This design was run with modified .lib files in place of the original ASAP7 PDK's. Gate delays, capacitances and power were changed (see the excerpt below), so these are not the results of the original ASAP7. The PDK's .lef, .gds and wire RC files are unchanged.

===== src/rtl/opb_reg_slave.sv =====
// OPB target register bank: ID, scratch, control/status, 2 kHz tick counter,
// access counters and a 32-bit loopback FIFO for exercising the UART-to-OPB path.
module opb_reg_slave #(
  parameter logic [31:0] BASE_ADDR  = 32'h0000_0000,
  parameter logic [31:0] ID_VALUE   = 32'h0106_0973,
  parameter int          FIFO_DEPTH = 16
) (
  input  logic        OPB_CLK,
  input  logic        OPB_RST,
  input  logic        PULSE_2KHZ,
  input  logic [31:0] OPB_ADDR,
  input  logic [31:0] OPB_DO,
  input  logic        OPB_RE,
  input  logic        OPB_WE,
  output logic [31:0] OPB_DI,
  output logic        FIFO_NEMPTY
);
  localparam int AW = $clog2(FIFO_DEPTH);
  localparam int LW = AW + 1;
  localparam logic [LW-1:0] DEPTH_L = LW'(FIFO_DEPTH);

  logic [31:0]   mem [FIFO_DEPTH];
  logic [AW-1:0] wr_ptr, rd_ptr;
  logic [LW-1:0] level, nxt_level;
  logic          ovf, tick_en, pulse_q;
  logic [31:0]   scratch, tick_cnt, wr_cnt, rd_cnt;

  logic          hit, wr_en, rd_en, oow_rd;
  logic [7:0]    off;
  logic          full, empty, push, pop, fifo_clr, cnt_clr, ovf_clr, tick_edge;
  logic [31:0]   rd_data, status;

  assign hit    = (OPB_ADDR[31:8] == BASE_ADDR[31:8]);
  assign off    = {OPB_ADDR[7:2], 2'b00};
  assign wr_en  = OPB_WE & hit;
  // A write in the same cycle as a read suppresses the read entirely.
  assign rd_en  = OPB_RE & ~OPB_WE & hit;
  assign oow_rd = OPB_RE & ~OPB_WE & ~hit;

  assign full      = (level == DEPTH_L);
  assign empty     = (level == '0);
  assign push      = wr_en && (off == 8'h14);
  assign pop       = rd_en && (off == 8'h14) && !empty;
  assign fifo_clr  = wr_en && (off == 8'h08) && OPB_DO[1];
  assign cnt_clr   = wr_en && (off == 8'h08) && OPB_DO[2];
  assign ovf_clr   = wr_en && (off == 8'h0C) && OPB_DO[2];
  assign tick_edge = PULSE_2KHZ & ~pulse_q;

  assign status = {15'b0, 9'(level), 5'b0, ovf, full, empty};

  // Next FIFO level; a clear overrides any access
  always_comb begin
    nxt_level = level;
    if (fifo_clr)          nxt_level = '0;
    else if (push && !full) nxt_level = level + 1'b1;
    else if (pop)          nxt_level = level - 1'b1;
  end

  // Read data mux for in-window offsets
  always_comb begin
    rd_data = 32'hDEAD_BEEF;
    case (off)
      8'h00: rd_data = ID_VALUE;
      8'h04: rd_data = scratch;
      8'h08: rd_data = {31'b0, tick_en};
      8'h0C: rd_data = status;
      8'h10: rd_data = tick_cnt;
      8'h14: rd_data = empty ? 32'h0 : mem[rd_ptr];
      8'h18: rd_data = wr_cnt;
      8'h1C: rd_data = rd_cnt;
      default: rd_data = 32'hDEAD_BEEF;
    endcase
  end

  // FIFO storage, pointer-addressed, deliberately not reset
  always_ff @(posedge OPB_CLK) begin
    if (OPB_RST && push && !full) mem[wr_ptr] <= OPB_DO;
  end

  // Registers, counters, FIFO control and read data
  always_ff @(posedge OPB_CLK) begin
    if (!OPB_RST) begin
      OPB_DI      <= '0;
      FIFO_NEMPTY <= 1'b0;
      scratch     <= '0;
      tick_en     <= 1'b1;
      pulse_q     <= 1'b1;
      tick_cnt    <= '0;
      wr_cnt      <= '0;
      rd_cnt      <= '0;
      wr_ptr      <= '0;
      rd_ptr      <= '0;
      level       <= '0;
      ovf         <= 1'b0;
    end else begin
      pulse_q     <= PULSE_2KHZ;
      level       <= nxt_level;
      FIFO_NEMPTY <= (nxt_level != '0);

      if (rd_en)       OPB_DI <= rd_data;
      else if (oow_rd) OPB_DI <= '0;

      if (wr_en) wr_cnt <= wr_cnt + 1'b1;
      if (rd_en) rd_cnt <= rd_cnt + 1'b1;

      if (wr_en && off == 8'h04) scratch <= OPB_DO;
      if (wr_en && off == 8'h08) tick_en <= OPB_DO[0];

      if (cnt_clr)                   tick_cnt <= '0;
      else if (tick_edge && tick_en) tick_cnt <= tick_cnt + 1'b1;

      if (fifo_clr) begin
        wr_ptr <= '0;
        rd_ptr <= '0;
      end else begin
        if (push && !full) wr_ptr <= wr_ptr + 1'b1;
        if (pop)           rd_ptr <= rd_ptr + 1'b1;
      end

      if (push && full) ovf <= 1'b1;
      else if (ovf_clr) ovf <= 1'b0;
    end
  end
endmodule


===== config.mk =====
export PLATFORM = asap7
export DESIGN_NAME = opb_reg_slave
export DESIGN_NICKNAME = d
export VERILOG_FILES = /design/src/rtl/opb_reg_slave.sv
export SDC_FILE = /design/constraint.sdc
export NUM_CORES = 1
export LEC_CHECK = 0
export BUFFER_PORTS_ARGS = -buffer_cell BUFx4_ASAP7_75t_R
export CAP_MARGIN = 20
export CORE_UTILIZATION = 60
export CORNER = TC
export CTS_CLUSTER_SIZE = 10
export DETAILED_ROUTE_END_ITERATION = 16
export PLACE_DENSITY = 0.79
export SLEW_MARGIN = 20
export SYNTH_ARGS = -nofsm -noshare
export SYNTH_HDL_FRONTEND = slang
export SYNTH_SLANG_ARGS = --single-unit
export TC_NLDM_LIB_FILES = /design/modified/asap7sc7p5t_AO_RVT_TT_nldm_211120.lib /design/modified/asap7sc7p5t_INVBUF_RVT_TT_nldm_220122.lib /design/modified/asap7sc7p5t_OA_RVT_TT_nldm_211120.lib /design/modified/asap7sc7p5t_SIMPLE_RVT_TT_nldm_211120.lib /design/modified/asap7sc7p5t_SEQ_RVT_TT_nldm_220123.lib

===== constraint.sdc =====
# times in ps, capacitances in fF
create_clock -name OPB_CLK -period 1630 [get_ports OPB_CLK]
set_input_delay 407.5 -clock OPB_CLK [delete_from_list [all_inputs] [get_ports OPB_CLK]]
set_output_delay 407.5 -clock OPB_CLK [all_outputs]
set_load 5 [all_outputs]

===== asap7_excerpts/config.mk =====
# Excerpt of asap7/config.mk
# A value set with ?= is a default, which the design's own settings replace.
export DONT_USE_CELLS          = *x1p*_ASAP7* *xp*_ASAP7*
export DONT_USE_CELLS          += SDF* ICG*
export IO_PLACER_H             ?= M4
export IO_PLACER_V             ?= M5
export MIN_ROUTING_LAYER       ?= M2
export MIN_CLK_ROUTING_LAYER   ?= M4
export MAX_ROUTING_LAYER       ?= M7

===== asap7_excerpts/tech.lef =====
# Excerpt of asap7/lef/asap7_tech_1x_201209.lef
LAYER M1
  TYPE ROUTING ;
  DIRECTION VERTICAL ;
  PITCH 0.036 ;
  WIDTH 0.018 ;
END M1
LAYER M2
  TYPE ROUTING ;
  DIRECTION HORIZONTAL ;
  WIDTH 0.018 ;
  PITCH 0.045 0.036 ;
END M2
LAYER M3
  TYPE ROUTING ;
  DIRECTION VERTICAL ;
  PITCH 0.036 ;
  WIDTH 0.018 ;
END M3
LAYER M4
  TYPE ROUTING ;
  DIRECTION HORIZONTAL ;
  PITCH 0.048 ;
  WIDTH 0.024 ;
END M4
LAYER M5
  TYPE ROUTING ;
  DIRECTION VERTICAL ;
  PITCH 0.048 ;
  WIDTH 0.024 ;
END M5
LAYER M6
  TYPE ROUTING ;
  DIRECTION HORIZONTAL ;
  PITCH 0.064 ;
  WIDTH 0.032 ;
END M6
LAYER M7
  TYPE ROUTING ;
  DIRECTION VERTICAL ;
  PITCH 0.064 ;
  WIDTH 0.032 ;
  TYPE ROUTING ;
  DIRECTION VERTICAL ;
END M7
# Excerpt of asap7/lef/asap7sc7p5t_28_R_1x_220121a.lef
SITE asap7sc7p5t
  CLASS CORE ;
  SIZE 0.054 BY 0.270 ;
END asap7sc7p5t

===== asap7_excerpts/setRC.tcl =====
# Excerpt of asap7/setRC.tcl
# Resistance in kohm and capacitance in fF, per um of wire. Final timing uses extracted values instead.
set_layer_rc -layer M2 -resistance 4.62311E-02 -capacitance 1.84542E-01
set_layer_rc -layer M3 -resistance 3.63251E-02 -capacitance 1.53955E-01
set_layer_rc -layer M4 -resistance 2.03083E-02 -capacitance 1.89434E-01
set_layer_rc -layer M5 -resistance 1.93005E-02 -capacitance 1.71593E-01
set_layer_rc -layer M6 -resistance 1.18619E-02 -capacitance 1.76146E-01
set_layer_rc -layer M7 -resistance 1.25311E-02 -capacitance 1.47030E-01
set_wire_rc -signal -resistance 3.23151E-02 -capacitance 1.73323E-01
set_wire_rc -clock -resistance 5.13971E-02 -capacitance 1.44549E-01

===== asap7_excerpts/modified/cells.lib =====
/* Modified .lib (not the original ASAP7 values) */
/* An excerpt, not the whole library; the values are the modified ones that the flow read. Cells:
   for some kinds of gate, the type with the most total area after synthesis of run 1. It also
   covers part of the worst setup path after layout of run 1. Some of that path's arcs have their
   delay table, with only the index points near the path's slews and loads. Of an arc's conditions,
   only those that set its delay on the path are kept. Further tables are examples, with their first
   few index points only. All files have the units and conditions of the first. Other cells,
   attributes and tables are omitted. */
/* /design/modified/asap7sc7p5t_AO_RVT_TT_nldm_211120.lib (modified) */
library (asap7sc7p5t_AO_RVT_TT_nldm_211120) {
  delay_model : table_lookup;
  capacitive_load_unit (1,ff);
  leakage_power_unit : "1pW";
  time_unit : "1ps";
  voltage_unit : "1V";
  input_threshold_pct_fall : 50;
  input_threshold_pct_rise : 50;
  nom_voltage : 0.7;
  output_threshold_pct_fall : 50;
  output_threshold_pct_rise : 50;
  slew_lower_threshold_pct_fall : 10;
  slew_lower_threshold_pct_rise : 10;
  slew_upper_threshold_pct_fall : 90;
  slew_upper_threshold_pct_rise : 90;
  lu_table_template (delay_template_7x7_x1) {
    variable_1 : input_net_transition;
    variable_2 : total_output_net_capacitance;
  }
  cell (AO21x1_ASAP7_75t_R) {
    area : 0.08748;
    leakage_power () {
      value : 120.12;
    }
    pin (Y) {
      direction : output;
      function : "(A1 * A2) + (B)";
      timing () {
        related_pin : "A1";
        timing_sense : positive_unate;
        timing_type : combinational;
        cell_rise (delay_template_7x7_x1) {
          index_1 ("5, 10");
          index_2 ("0.72, 1.44");
          values ( \
            "27.9353, 33.4183", \
            "29.7915, 35.2718" \
          );
        }
      }
    }
    pin (A1) {
      direction : input;
      capacitance : 0.650549;
    }
    pin (A2) {
      direction : input;
      capacitance : 0.666923;
    }
    pin (B) {
      direction : input;
      capacitance : 0.667762;
    }
  }
}
/* /design/modified/asap7sc7p5t_INVBUF_RVT_TT_nldm_220122.lib (modified) */
library (asap7sc7p5t_INVBUF_RVT_TT_nldm_211120) {
  lu_table_template (delay_template_7x7_x1) {
    variable_1 : input_net_transition;
    variable_2 : total_output_net_capacitance;
  }
  cell (BUFx2_ASAP7_75t_R) {
    area : 0.0729;
    leakage_power () {
      value : 105.048;
    }
    pin (Y) {
      direction : output;
      function : "A";
    }
    pin (A) {
      direction : input;
      capacitance : 0.715934;
    }
  }
  cell (BUFx4_ASAP7_75t_R) {
    area : 0.10206;
    pin (Y) {
      direction : output;
      function : "A";
      timing () {
        related_pin : "A";
        timing_sense : positive_unate;
        timing_type : combinational;
        cell_fall (delay_template_7x7_x1) {
          index_1 ("5, 10, 20");
          index_2 ("2.88, 5.76, 11.52");
          values ( \
            "31.4812, 35.8568, 42.9829", \
            "33.4729, 37.8232, 44.9504", \
            "37.767, 42.1322, 49.2629" \
          );
        }
      }
    }
    pin (A) {
      direction : input;
      capacitance : 0.721926;
    }
  }
  cell (BUFx6f_ASAP7_75t_R) {
    area : 0.1458;
    pin (Y) {
      direction : output;
      function : "A";
      timing () {
        related_pin : "A";
        timing_sense : positive_unate;
        timing_type : combinational;
        cell_rise (delay_template_7x7_x1) {
          index_1 ("80, 160");
          index_2 ("23.04, 46.08, 92.16, 184.32");
          values ( \
            "55.7468, 74.3632, 111.341, 185.202", \
            "67.0825, 85.6104, 122.652, 197.058" \
          );
        }
      }
    }
    pin (A) {
      direction : input;
      capacitance : 1.61185;
    }
  }
  cell (INVx1_ASAP7_75t_R) {
    area : 0.04374;
    leakage_power () {
      value : 37.3459;
    }
    pin (Y) {
      direction : output;
      function : "!A";
      timing () {
        related_pin : "A";
        timing_sense : negative_unate;
        timing_type : combinational;
        cell_rise (delay_template_7x7_x1) {
          index_1 ("5, 10, 20");
          index_2 ("0.72, 1.44, 2.88");
          values ( \
            "8.15044, 11.6127, 18.3791", \
            "10.2652, 13.7068, 20.4292", \
            "13.68, 18.0169, 24.9742" \
          );
        }
      }
    }
    pin (A) {
      direction : input;
      capacitance : 0.911294;
    }
  }
}
/* /design/modified/asap7sc7p5t_OA_RVT_TT_nldm_211120.lib (modified) */
library (asap7sc7p5t_OA_RVT_TT_nldm_211120) {
  lu_table_template (delay_template_7x7_x1) {
    variable_1 : input_net_transition;
    variable_2 : total_output_net_capacitance;
  }
  power_lut_template (power_template_7x7_x1) {
    variable_1 : input_transition_time;
    variable_2 : total_output_net_capacitance;
  }
  cell (OA21x2_ASAP7_75t_R) {
    area : 0.10206;
    leakage_power () {
      value : 96.0239;
    }
    pin (Y) {
      direction : output;
      function : "(A1 * B) + (A2 * B)";
      timing () {
        related_pin : "B";
        timing_sense : positive_unate;
        timing_type : combinational;
        when : "(A1 * !A2)";
        cell_rise (delay_template_7x7_x1) {
          index_1 ("40, 80");
          index_2 ("1.44, 2.88");
          values ( \
            "39.5485, 44.5634", \
            "47.7801, 52.9315" \
          );
        }
      }
      internal_power () {
        related_pin : "B";
        when : "(!A1 * A2)";
        rise_power (power_template_7x7_x1) {
          index_1 ("5, 10, 20");
          index_2 ("1.44, 2.88, 5.76");
          values ( \
            "0.16305, 0.17093, 0.178924", \
            "0.159574, 0.167216, 0.175415", \
            "0.155646, 0.159184, 0.168088" \
          );
        }
      }
    }
    pin (A1) {
      direction : input;
      capacitance : 0.848667;
    }
    pin (A2) {
      direction : input;
      capacitance : 0.894883;
    }
    pin (B) {
      direction : input;
      capacitance : 0.876161;
    }
  }
}
/* /design/modified/asap7sc7p5t_SIMPLE_RVT_TT_nldm_211120.lib (modified) */
library (asap7sc7p5t_SIMPLE_RVT_TT_nldm_211120) {
  lu_table_template (delay_template_7x7_x1) {
    variable_1 : input_net_transition;
    variable_2 : total_output_net_capacitance;
  }
  power_lut_template (power_template_7x7_x1) {
    variable_1 : input_transition_time;
    variable_2 : total_output_net_capacitance;
  }
  cell (AND2x2_ASAP7_75t_R) {
    area : 0.08748;
    pin (Y) {
      direction : output;
      function : "(A * B)";
      timing () {
        related_pin : "A";
        timing_sense : positive_unate;
        timing_type : combinational;
        cell_rise (delay_template_7x7_x1) {
          index_1 ("40, 80");
          index_2 ("5.76, 11.52");
          values ( \
            "35.5764, 46.8857", \
            "41.062, 52.4382" \
          );
        }
      }
    }
    pin (A) {
      direction : input;
      capacitance : 0.65249;
    }
    pin (B) {
      direction : input;
      capacitance : 0.710535;
    }
  }
  cell (AND3x1_ASAP7_75t_R) {
    area : 0.08748;
    leakage_power () {
      value : 67.5092;
    }
    pin (Y) {
      direction : output;
      function : "(A * B * C)";
    }
    pin (A) {
      direction : input;
      capacitance : 0.796169;
    }
    pin (B) {
      direction : input;
      capacitance : 0.74657;
    }
    pin (C) {
      direction : input;
      capacitance : 0.745591;
    }
  }
  cell (NAND2x1_ASAP7_75t_R) {
    area : 0.08748;
    leakage_power () {
      value : 92.1479;
    }
    pin (Y) {
      direction : output;
      function : "(!A) + (!B)";
      timing () {
        related_pin : "B";
        timing_sense : negative_unate;
        timing_type : combinational;
        cell_rise (delay_template_7x7_x1) {
          index_1 ("80, 160");
          index_2 ("0.72, 1.44");
          values ( \
            "40.0935, 50.9562", \
            "55.6037, 70.2037" \
          );
        }
      }
      internal_power () {
        related_pin : "B";
        rise_power (power_template_7x7_x1) {
          index_1 ("5, 10, 20");
          index_2 ("0.72, 1.44, 2.88");
          values ( \
            "0.195834, 0.203624, 0.209934", \
            "0.18813, 0.194233, 0.201293", \
            "0.180508, 0.185152, 0.192187" \
          );
        }
      }
    }
    pin (A) {
      direction : input;
      capacitance : 1.46547;
    }
    pin (B) {
      direction : input;
      capacitance : 1.46569;
    }
  }
  cell (NOR2x1_ASAP7_75t_R) {
    area : 0.08748;
    leakage_power () {
      value : 62.3677;
    }
    pin (Y) {
      direction : output;
      function : "(!A * !B)";
    }
    pin (A) {
      direction : input;
      capacitance : 1.41192;
    }
    pin (B) {
      direction : input;
      capacitance : 1.43422;
    }
  }
  cell (NOR3x1_ASAP7_75t_R) {
    area : 0.16038;
    pin (Y) {
      direction : output;
      function : "(!A * !B * !C)";
      timing () {
        related_pin : "C";
        timing_sense : negative_unate;
        timing_type : combinational;
        cell_rise (delay_template_7x7_x1) {
          index_1 ("5, 10, 20");
          index_2 ("11.52, 23.04");
          values ( \
            "62.8412, 114.91", \
            "64.6088, 116.671", \
            "67.4495, 119.536" \
          );
        }
      }
    }
    pin (A) {
      direction : input;
      capacitance : 1.85533;
    }
    pin (B) {
      direction : input;
      capacitance : 1.80228;
    }
    pin (C) {
      direction : input;
      capacitance : 1.74163;
    }
  }
  cell (OR3x1_ASAP7_75t_R) {
    area : 0.08748;
    leakage_power () {
      value : 69.1505;
    }
    pin (Y) {
      direction : output;
      function : "(A) + (B) + (C)";
      timing () {
        related_pin : "A";
        timing_sense : positive_unate;
        timing_type : combinational;
        cell_rise (delay_template_7x7_x1) {
          index_1 ("5, 10, 20");
          index_2 ("0.72, 1.44, 2.88");
          values ( \
            "18.6266, 22.911, 31.053", \
            "20.9726, 25.2489, 33.4037", \
            "24.9976, 29.2842, 37.448" \
          );
        }
      }
    }
    pin (A) {
      direction : input;
      capacitance : 0.857688;
    }
    pin (B) {
      direction : input;
      capacitance : 0.80194;
    }
    pin (C) {
      direction : input;
      capacitance : 0.802355;
    }
  }
  cell (XOR2x2_ASAP7_75t_R) {
    area : 0.16038;
    leakage_power () {
      value : 126.826;
    }
    pin (Y) {
      direction : output;
      function : "(A * !B) + (!A * B)";
      timing () {
        related_pin : "A";
        timing_sense : positive_unate;
        timing_type : combinational;
        when : "!B";
        cell_rise (delay_template_7x7_x1) {
          index_1 ("5, 10");
          index_2 ("1.44, 2.88, 5.76");
          values ( \
            "20.6056, 24.1002, 30.0894", \
            "21.6847, 25.1769, 31.166" \
          );
        }
      }
    }
    pin (A) {
      direction : input;
      capacitance : 1.13263;
    }
    pin (B) {
      direction : input;
      capacitance : 1.1956;
    }
  }
}
/* /design/modified/asap7sc7p5t_SEQ_RVT_TT_nldm_220123.lib (modified) */
library (asap7sc7p5t_SEQ_RVT_TT_nldm_220123) {
  lu_table_template (delay_template_7x7) {
    variable_1 : input_net_transition;
    variable_2 : total_output_net_capacitance;
  }
  power_lut_template (passive_power_template_7x1) {
    variable_1 : input_transition_time;
  }
  cell (DFFHQNx1_ASAP7_75t_R) {
    area : 0.2916;
    leakage_power () {
      value : 206.763;
    }
    pin (QN) {
      direction : output;
      function : "IQN";
      timing () {
        related_pin : "CLK";
        timing_sense : non_unate;
        timing_type : rising_edge;
        cell_rise (delay_template_7x7) {
          index_1 ("5, 10, 20");
          index_2 ("0.72, 1.44, 2.88");
          values ( \
            "54.3873, 60.0399, 69.2461", \
            "56.3891, 62.0481, 71.2562", \
            "60.1687, 65.8293, 75.0365" \
          );
        }
      }
    }
    pin (CLK) {
      direction : input;
      capacitance : 0.721599;
      internal_power () {
        when : "(!D * !QN)";
        fall_power (passive_power_template_7x1) {
          index_1 ("5, 10");
          values ( \
            "0.677128, 0.673078" \
          );
        }
      }
    }
    pin (D) {
      direction : input;
      capacitance : 0.849409;
    }
    ff (IQN,IQNN) {
      clocked_on : "CLK";
      next_state : "!D";
    }
  }
}

(results with the modified .lib)
* Word-level counts from Yosys, hierarchy flattened *
Memory sizes are Yosys's and may differ from the RTL's. A register that Yosys moved wholly into a read port is not among the register bits.
Cells that the tools add are included.

storage, ports and cells
  register bits after elaboration = 177
  word-level logic and storage cells = 74
  memories = 1
  RAM bits = 512
  input bits = 69

operators by class
  add/subtract/negate cells = 7
  multiplexer cells = 13
  bitwise operators = 9
  reduce and logical (&&, ||, !) cells = 24
  eq/ne operators = 8

memory list
  memory  words  width  read ports  clocked after Yosys merged registers in  wr ports  RTL line  text
  mem     16     32     1           1                                        1         22        logic [31:0] mem [FIFO_DEPTH];

operators with widths
  operator                                           number
  one-hot mux 32 bit (8 select lines)                1
  adder 32 x 1 -> 32 bit (second input constant)     3
  2-to-1 mux 32 bit                                  3
  == test 6 x 3 -> 1 bit (second input constant)     4
  logical NOT 24 bit                                 1
  2-to-1 mux 5 bit                                   3
  logical AND 1 bit                                  14
  == test 6 x 2 -> 1 bit (second input constant)     2
  adder 4 x 1 -> 4 bit (second input constant)       2
  logical NOT 8 bit                                  1
  2-to-1 mux 4 bit                                   2
  == test 6 x 1 -> 1 bit (second input constant)     1
  adder 5 x 1 -> 5 bit (second input constant)       1
  AND 1 bit                                          5
  == test 5 bit (second input constant)              1
  logical NOT 5 bit                                  1
  nonzero test 5 bit                                 1
  subtractor 5 x 1 -> 5 bit (second input constant)  1
  2-to-1 mux 1 bit                                   4
  inverter 1 bit                                     4
  nonzero test 2 bit                                 2
  OR reduction 2 bit                                 2
  logical NOT 1 bit                                  2

* Longest topological paths before layout *
Gate-level depths: netlist of run 1.

  word-level depth = 9
  gate-level depth with buffers = 11
  depth with buffers taken out = 7

* Worst setup path before layout of run 1 *
OpenSTA, ideal clock, no wires.

  path type = input port to flip-flop
  from = in OPB_ADDR[17]
  to = reg wr_cnt[26]
  arrival time = 899.7 ps
  buffers on the path = 2
  setup slack = 706.3 ps
  stages on the path = 9
  required time = 1606.0 ps
  cells stage by stage = OR4x1 OR2x2 OR4x1 OR5x1 BUFx2 OR5x1 BUFx2 OAI21x1 AND3x1

on the way
  cells in the longest elaborated chain, start to end = 2

RTL lines
  element               RTL line  text
  start, declared       11        input logic [31:0] OPB_ADDR,
  logical NOT 24 bit    33        assign hit = (OPB_ADDR[31:8] == BASE_ADDR[31:8]);
  AND 1 bit             35        assign wr_en = OPB_WE & hit;
  end signal, assigned  103       if (wr_en) wr_cnt <= wr_cnt + 1'b1;
  end, declared         26        logic [31:0] scratch, tick_cnt, wr_cnt, rd_cnt;

No other way between the ends.
A chain may end at the register's enable or synchronous reset.

* Final worst setup path of run 1 *
  from = in OPB_ADDR[5]
  to = mem mem[1][25]

on the way
  cells in the longest elaborated chain, start to end = 6

RTL lines
  element                                 RTL line  text
  == test 6 x 3 -> 1 bit                  42        assign push = wr_en && (off == 8'h14);
  logical AND 1 bit                       42
  logical AND 1 bit (2 in a row)          77        if (OPB_RST && push && !full) mem[wr_ptr] <= OPB_DO;
  2-to-1 mux 1 bit                        77
  2-to-1 mux 1 bit (not written as such)  77
  end, declared                           22

No other way between the ends.

* Cells and area after synthesis of run 1, for the excerpt's cell types *
instances and area
  cell              number  total area (sq um)
  DFFHQNx1          693     202.079
  OA21x2            512     52.255
  NAND2x1           510     44.615
  AO21x1            434     37.966
  BUFx2             356     25.952
  INVx1             315     13.778
  OR3x1             120     10.498
  NOR2x1            114     9.973
  AND3x1            99      8.661
  XOR2x2            40      6.415
  AND2x2            69      6.036
  NOR3x1            1       0.160
  other types (20)  538     63.817
  total             3801    482.204

* Worst setup path after layout of run 1, arc by arc *
Extracted parasitics: loads include the wires, and delays are computed at the effective capacitance, not at the whole load.

start of the path
  path type = input port to flip-flop
  arrival at the input port = 407.5 ps

arcs
  cell     pins  edge in and out  wire delay to the input (ps)  input slew (ps)  fanout  output load (fF)  cell delay (ps)
  BUFx4    A->Y  fall->fall       0.1                           0.2              3       3.62              30.6
  NOR3x1   C->Y  fall->rise       0.3                           17.3             21      22.92             113.6
  AND4x1   D->Y  rise->rise       3.3                           251.0            6       5.86              70.4
  AND2x2   A->Y  rise->rise       2.2                           61.2             10      9.41              44.7
  AND5x1   E->Y  rise->rise       2.5                           47.8             8       12.76             84.8
  BUFx6f   A->Y  rise->rise       12.6                          130.5            66      67.64             81.1
  NAND2x1  B->Y  rise->fall       24.7                          160.1            1       1.65              47.0
  BUFx6f   A->Y  fall->fall       0.1                           65.1             62      88.86             88.1
  NAND2x1  B->Y  fall->rise       20.3                          157.2            1       1.07              62.0
  OA21x2   B->Y  rise->rise       0.1                           67.2             1       0.89              43.2

at the end point
  arrival time = 1139.3 ps
  required time = 1738.1 ps
  setup slack = 598.8 ps

(results with the modified .lib)
==> flow_metrics.py, run 1 <==
metrics = {
    "floorplan": {
        "die_w_um": 30.35,
        "core.rowCount": 104,
        "core-area_um2": 794.6,
        "start_util_pct": 60.69,
        "die_h_um": 30.35,
        "io_pins": 102,
        "dieArea_um2": 921.1,
    },
    "critical_path": {
        "regToRegSetupSlack_ps": 749,
        "crit_required_ps": 1738,
        "cp.arrival_ps": 1139,
        "crit_type": "in2reg",
        "start_kind": "primary input",
        "cp_max_fo": 66,
        "rr_endpoint": "OPB_DI[25]",
        "cp-end-kind": "flip-flop",
        "worstSetupStartpoint": "OPB_ADDR[5]",
        "reg2reg_depth": 10,
    },
    "final_layout": {
        "syn2layout_area_growth_pct": 5.337,
        "nNetsFinal": 3759,
        "drive_gt1_share_pct": 34.88,
        "num_antenna_cells": 0,
        "stdcell_count": 3965,
    },
    "clock_network": {
        "root_buffer": "BUFx8",
        "clk_pin_slew_worst_paths_ps": 16,
        "cts_tree": "done",
        "cts_buffer_depth": 3,
        "cts_setup_buffers": 0,
        "post_cts_resize_count": 0,
        "worstSkewPairLatency_ps": 138,
        "cts_buffers": 79,
        "htreeDepth": 3,
        "holdBufCountCts": 0,
        "cts_sinks": 693,
    },
    "global_routing": {
        "grt-ovfl-total": 0,
        "grt_pass1_vias": 29566,
        "grtUsageTotal_pct": 13.87,
        "grt_max_degree": 99,
        "grt_first_pass_wirelength_mm": 16.34,
    },
    "timing": {
        "fin_crit_ps": 1031,
        "max_slew.worst_pin.slew_ps": 252.6,
        "fin_worst_hold_slack_ps": 83.80,
        "fin_crit_sh_pct": 63.26,
        "final_hold_viol_count": 0,
        "slew_headroom_pct": 21.06,
        "max_freq_mhz": 969.8,
        "setup_viol": 0,
        "slew_violations": 0,
        "rsz0062_at_grt": "false",
        "skew_ps": 15.62,
        "setup_tns_ps": 0,
    },
    "logic_synthesis": {
        "async_flop_share_pct": 0,
        "ys_warn_count": 1,
        "syn_nets": 3870,
        "synth_cell_types": 32,
        "synth_commonest_cells": "693 x DFFHQNx1, 512 x OA21x2, 510 x NAND2x1, 434 x AO21x1, 356 x BUFx2",
        "synth_fa_ha_area_share_pct": 0,
        "postSynthAreaPerCell_um2": 0.1269,
        "yosys.cell_count.top_type": "DFFHQNx1",
        "synthesis.area_um2": 482.2,
        "synth_comb_area_leader": "compound AO/OA/AOI/OAI gates",
        "synth_flop_cell": "DFFHQNx1",
        "ys_top_cells_by_area": "DFFHQNx1 42%, OA21x2 11%, NAND2x1 9.3%, AO21x1 7.9%, OA211x2 7.7%",
        "synth_top_area_share_pct": 41.91,
        "synth-seq-cells": 693,
        "synth_compound_area_share_pct": 29.17,
        "yosys.area_share.simple_pct": 18.86,
        "yosysTopAreaCell": "DFFHQNx1",
        "synth_cells": 3801,
        "synth-xor-area-share_pct": 1.730,
        "ys_seq_area_share_pct": 41.91,
    },
    "power_and_ir_drop": {
        "p_per_area_mw_per_mm2": 2454,
        "power.total_uw": 1247,
        "peakVddDrop_v": 0.001075,
        "p_leak_uw": 0.4376,
    },
    "worst_hold_path": {
        "worstHoldPathCells": 2,
        "hold_start": "rd_ptr[3]",
        "hold_class": "reg2reg",
    },
    "run": {
        "drv_cap": 0,
    },
    "placed_design": {
        "io_buffers": 99,
        "gp_congestion": 0.5605,
        "dpl.hpwl_mm": 6.599,
        "dp.cells": 3866,
    },
    "routing": {
        "dr.pass1.iters": 4,
        "vias": 33947,
        "drt_iter0_markers": 839,
        "routed_via_density": 8.562,
        "routed_wl_mm": 10.94,
        "drc": 0,
        "antenna_left": 0,
        "wl_per_cell_um": 2.759,
    },
    "run_status": {
        "status": "finished, final reports clean",
    },
}
==> power breakdown <==
| part | internal [µW] | switching [µW] | leakage (µW) |
|---|---|---|---|
| Clock | 353 | 276 | 0.0317 |
| Sequential | 595 | 0.148 | 0.135 |
| Combinational | 5.88 | 16.1 | 0.271 |
| Total | 954 | 292 | 0.438 |
==> registers in the layout (all words and copies together), names as in the netlist, named ones only <==
name and cells:
tick_cnt 32, mem 512, wr_cnt 32, rd_ptr 4
wr_ptr 4, rd_cnt 32, level 5, scratch 32
tick_en 1, FIFO_NEMPTY 1, OPB_DI 32, ovf 1
pulse_q 1
==> stage by stage <==
stage	worst slack, ps	area [µm²]	utilization, %
2_1_floorplan	706.3	482.2	-
3_3_place_gp	490.8	480.1	60.42
3_5_place_dp	494.5	480.3	60.44
4_1_cts	627.0	507.3	63.85
5_1_grt	602.1	507.9	63.93
6_report	598.8	507.9	63.93
==> cell type report <==
class | instances | area [µm²]
fill | 4060 | 286.6
multi-input combinational | 2432 | 240.0
sequential | 693 | 202.2
clock buffer | 91 | 25.89
timing repair buffer | 169 | 17.25
inverter | 315 | 13.88
tap | 261 | 7.611
clock inverter | 4 | 1.166
==> logic make-up after synthesis <==
kind of cell,Yosys count
compound gates,1360
xor+xnor,52
buf+inv,676
flops,693
simple gates,1020
==> how the worst max path moves through the flow <==
stage,slack (ps),cells past startpoint,endpoint
after global routing,602,10,mem[1][24]
after floorplan,706,9,wr_cnt[26]
after detailed placement,494,10,mem[1][25]
final,599,10,mem[1][25]
after CTS,627,10,mem[1][21]
after global placement,491,10,mem[1][26]
==> metal layers <==
metal  global-route usage, %  wire length, µm
M2                     33.02             3883
M3                     29.02             5438
M4                     2.682             1377
M5                     2.560              236
M6                         0                4
M7                         0                0
==> placed cells by master, fill, tap and decap left out, types with 2 or more instances in the layout <==
master / Yosys / layout
AND2x2: 69 / 69
AND3x1: 99 / 99
AND4x1: 10 / 10
AND5x1: 4 / 4
AO21x1: 434 / 434
AO32x1: 2 / 2
AO33x2: 2 / 2
AOI21x1: 4 / 4
BUFx16f: 0 / 74
BUFx2: 356 / 8
BUFx3: 5 / 55
BUFx4: 0 / 99
BUFx6f: 0 / 13
BUFx8: 0 / 9
CKINVDCx6p67: 0 / 3
DFFHQNx1: 693 / 689
DFFHQNx3: 0 / 3
INVx1: 315 / 311
INVx3: 0 / 3
NAND2x1: 510 / 510
NOR2x1: 114 / 114
OA211x2: 318 / 318
OA21x2: 512 / 512
OA222x2: 16 / 16
OA22x2: 20 / 20
OAI21x1: 35 / 35
OAI22x1: 15 / 15
OR2x2: 27 / 27
OR3x1: 120 / 120
OR4x1: 38 / 38
OR5x1: 25 / 25
XNOR2x2: 12 / 12
XOR2x2: 40 / 40
==> critical path, stage by stage <==
cell and delay [ps]:
BUFx4 31, NOR3x1 114, AND4x1 70, AND2x2 45, AND5x1 85, BUFx6f 81, NAND2x1 47, BUFx6f 88
NAND2x1 62, OA21x2 43
Power figures use the tool's default switching activity.
==> inputs of run 2 (changes only) <==
CORE_UTILIZATION = 56   (was 60)
PLACE_DENSITY = 0.78   (was 0.79)
clock period = 830 ps   (was 1630 ps; I/O delays follow)
(results with the modified .lib)
==> run 2 against run 1 <==
Net effect: sequential cell count unchanged; total power up 96%; clock-buffer cell count up 4; setup slack worse by 510 ps; sequential share of layout area is 0.46 points lower; die area grew 6.7%; non-clock buffer count rose by 27; register-to-register slack got worse by 650 ps; core utilization down 3.7 points; combinational power increased by 97%.
==> flow_metrics.py, run 2 (synthesis results as in run 1) <==
metrics = {
    "worst_hold_path": {
        "worstHoldPathCells": 2,
        "hold_class": "reg2reg",
        "hold_start": "rd_ptr[2]",
    },
    "clock_network": {
        "cts_tree": "done",
        "holdBufCountCts": 0,
        "cts_buffer_depth": 3,
        "cts_sinks": 693,
        "post_cts_resize_count": 0,
        "cts_buffers": 79,
        "htreeDepth": 3,
        "clk_pin_slew_worst_paths_ps": 16,
        "root_buffer": "BUFx8",
        "worstSkewPairLatency_ps": 137,
        "cts_setup_buffers": 0,
    },
    "floorplan": {
        "dieArea_um2": 982.4,
        "io_pins": 102,
        "core-area_um2": 853.5,
        "start_util_pct": 56.50,
        "die_h_um": 31.34,
        "die_w_um": 31.34,
        "core.rowCount": 108,
    },
    "timing": {
        "fin_crit_ps": 736.2,
        "fin_crit_sh_pct": 88.70,
        "max_freq_mhz": 1358,
        "final.setup.worst_slack_ps": 93.81,
        "max_slew.worst_pin.slew_ps": 314.5,
        "setup_viol": 0,
        "slew_headroom_pct": 1.726,
        "setup_tns_ps": 0,
        "skew_ps": 14.88,
        "final_hold_viol_count": 0,
        "rsz0062_at_grt": "false",
        "slew_violations": 0,
    },
    "critical_path": {
        "cp_max_fo": 88,
        "regToRegSetupSlack_ps": 94,
        "reg2reg_depth": 8,
        "cp.arrival_ps": 852,
        "start_kind": "flip-flop",
        "crit_type": "reg2reg",
        "cp-end-kind": "flip-flop",
        "rr_endpoint": "OPB_DI[21]",
        "crit_required_ps": 946,
    },
    "routing": {
        "dr.pass1.iters": 4,
        "drc": 0,
        "routed_wl_mm": 11.18,
        "wl_per_cell_um": 2.789,
        "routed_via_density": 8.577,
        "drt_iter0_markers": 865,
        "wl_m2_mm": 3.965,
        "antenna_left": 0,
        "m4_length_mm": 1.504,
        "vias": 34367,
        "wl_m3_mm": 5.362,
    },
    "placed_design": {
        "gp_congestion": 0.5946,
        "dpl.hpwl_mm": 6.866,
        "io_buffers": 99,
        "preCtsSetupSlack_ps": 59.58,
    },
    "global_routing": {
        "grt-busiest-layer": "M2",
        "grtUsageTotal_pct": 13.45,
        "grt_max_degree": 152,
        "grt_pass1_vias": 29834,
        "use_m2_pct": 32.04,
        "grt-ovfl-total": 0,
        "grt.m3_usage_pct": 27.36,
        "grtUsagem4_pct": 3.056,
        "grt_first_pass_wirelength_mm": 16.64,
    },
    "final_layout": {
        "drive_gt1_share_pct": 35.44,
        "num_antenna_cells": 0,
        "layout_common_cells": "689 x DFFHQNx1, 512 x OA21x2, 510 x NAND2x1, 434 x AO21x1, 318 x OA211x2",
        "max_flop_register": "mem",
        "largest_reg_flops": 512,
        "fillers": 4216,
        "final_common_cell": "DFFHQNx1",
        "syn2layout_area_growth_pct": 6.576,
        "nNetsFinal": 3786,
    },
    "run_status": {
        "status": "finished, final reports clean",
    },
    "power_and_ir_drop": {
        "peakVddDrop_v": 0.002128,
        "p_leak_uw": 0.4499,
        "p_per_area_mw_per_mm2": 4760,
    },
    "run": {
        "drv_cap": 0,
    },
}
run 2: cell count changes in the layout (fill, tap and decap cells not counted), sizes merged:
cell	before	now
CKINVDC	3	4
BUF	260	291
run 2: final cells by class:
| cell class | instances | area, µm² | area share, % |
|---|---|---|---|
| timing repair buffer | 196 | 22.79 | 4.434 |
| clock buffer | 95 | 25.69 | 4.999 |
| multi-input combinational | 2432 | 240.0 | 46.69 |
| tap | 271 | 7.902 | 1.538 |
| clock inverter | 5 | 1.516 | 0.2951 |
| sequential | 693 | 202.2 | 39.34 |
| inverter | 315 | 13.88 | 2.701 |
run 2: how the worst max path moves through the flow:
stage,from,to,cells after the start
floorplan,OPB_ADDR[17],wr_cnt[26],9
global placement,OPB_ADDR[10],mem[10][12],9
detailed placement,OPB_ADDR[10],mem[10][8],9
CTS,tick_cnt[4],tick_cnt[31],7
global route,flip-flop,OPB_DI[21],8
finish,flip-flop,OPB_DI[21],8
run 2: stage by stage:
stage / cell area [µm²] / instances / hold slack (ps) / total power (µW) / util [%]
final: 513.9 / 4007 / 80.95 / 2446 / 60.22
after global routing: 513.9 / 4007 / 81.81 / 2478 / 60.22
after CTS: 512.5 / 4003 / 79.09 / 2444 / 60.05
after detailed placement: 485.3 / 3903 / 83.43 / 1250 / 56.86
after global placement: 485.3 / 3903 / 80.99 / 1250 / 56.86
after floorplan: 482.2 / 3801 / 84.44 / 1239 / -
run 2: worst max-delay path: stages (launching register included):
cell and delay [ps]:
DFFHQNx3 107, BUFx24 62, BUFx24 67, OA211x2 148, OR3x1 49, OA211x2 58, OAI21x1 34, OA211x2 52
NOR2x1 16
run 2: metal layers:
metal	part of all wire, %	vias to the layer above
M7	0.20	-
M1	-	12758
M2	35	18845
M5	2.8	12
M4	13	252
M3	48	2494
M6	0.027	6
run 2: power breakdown:
part / internal (µW) / switching (µW)
registers: 1170 / 0.284
clock network: 685 / 549
logic: 12.0 / 31.5
total: 1860 / 581
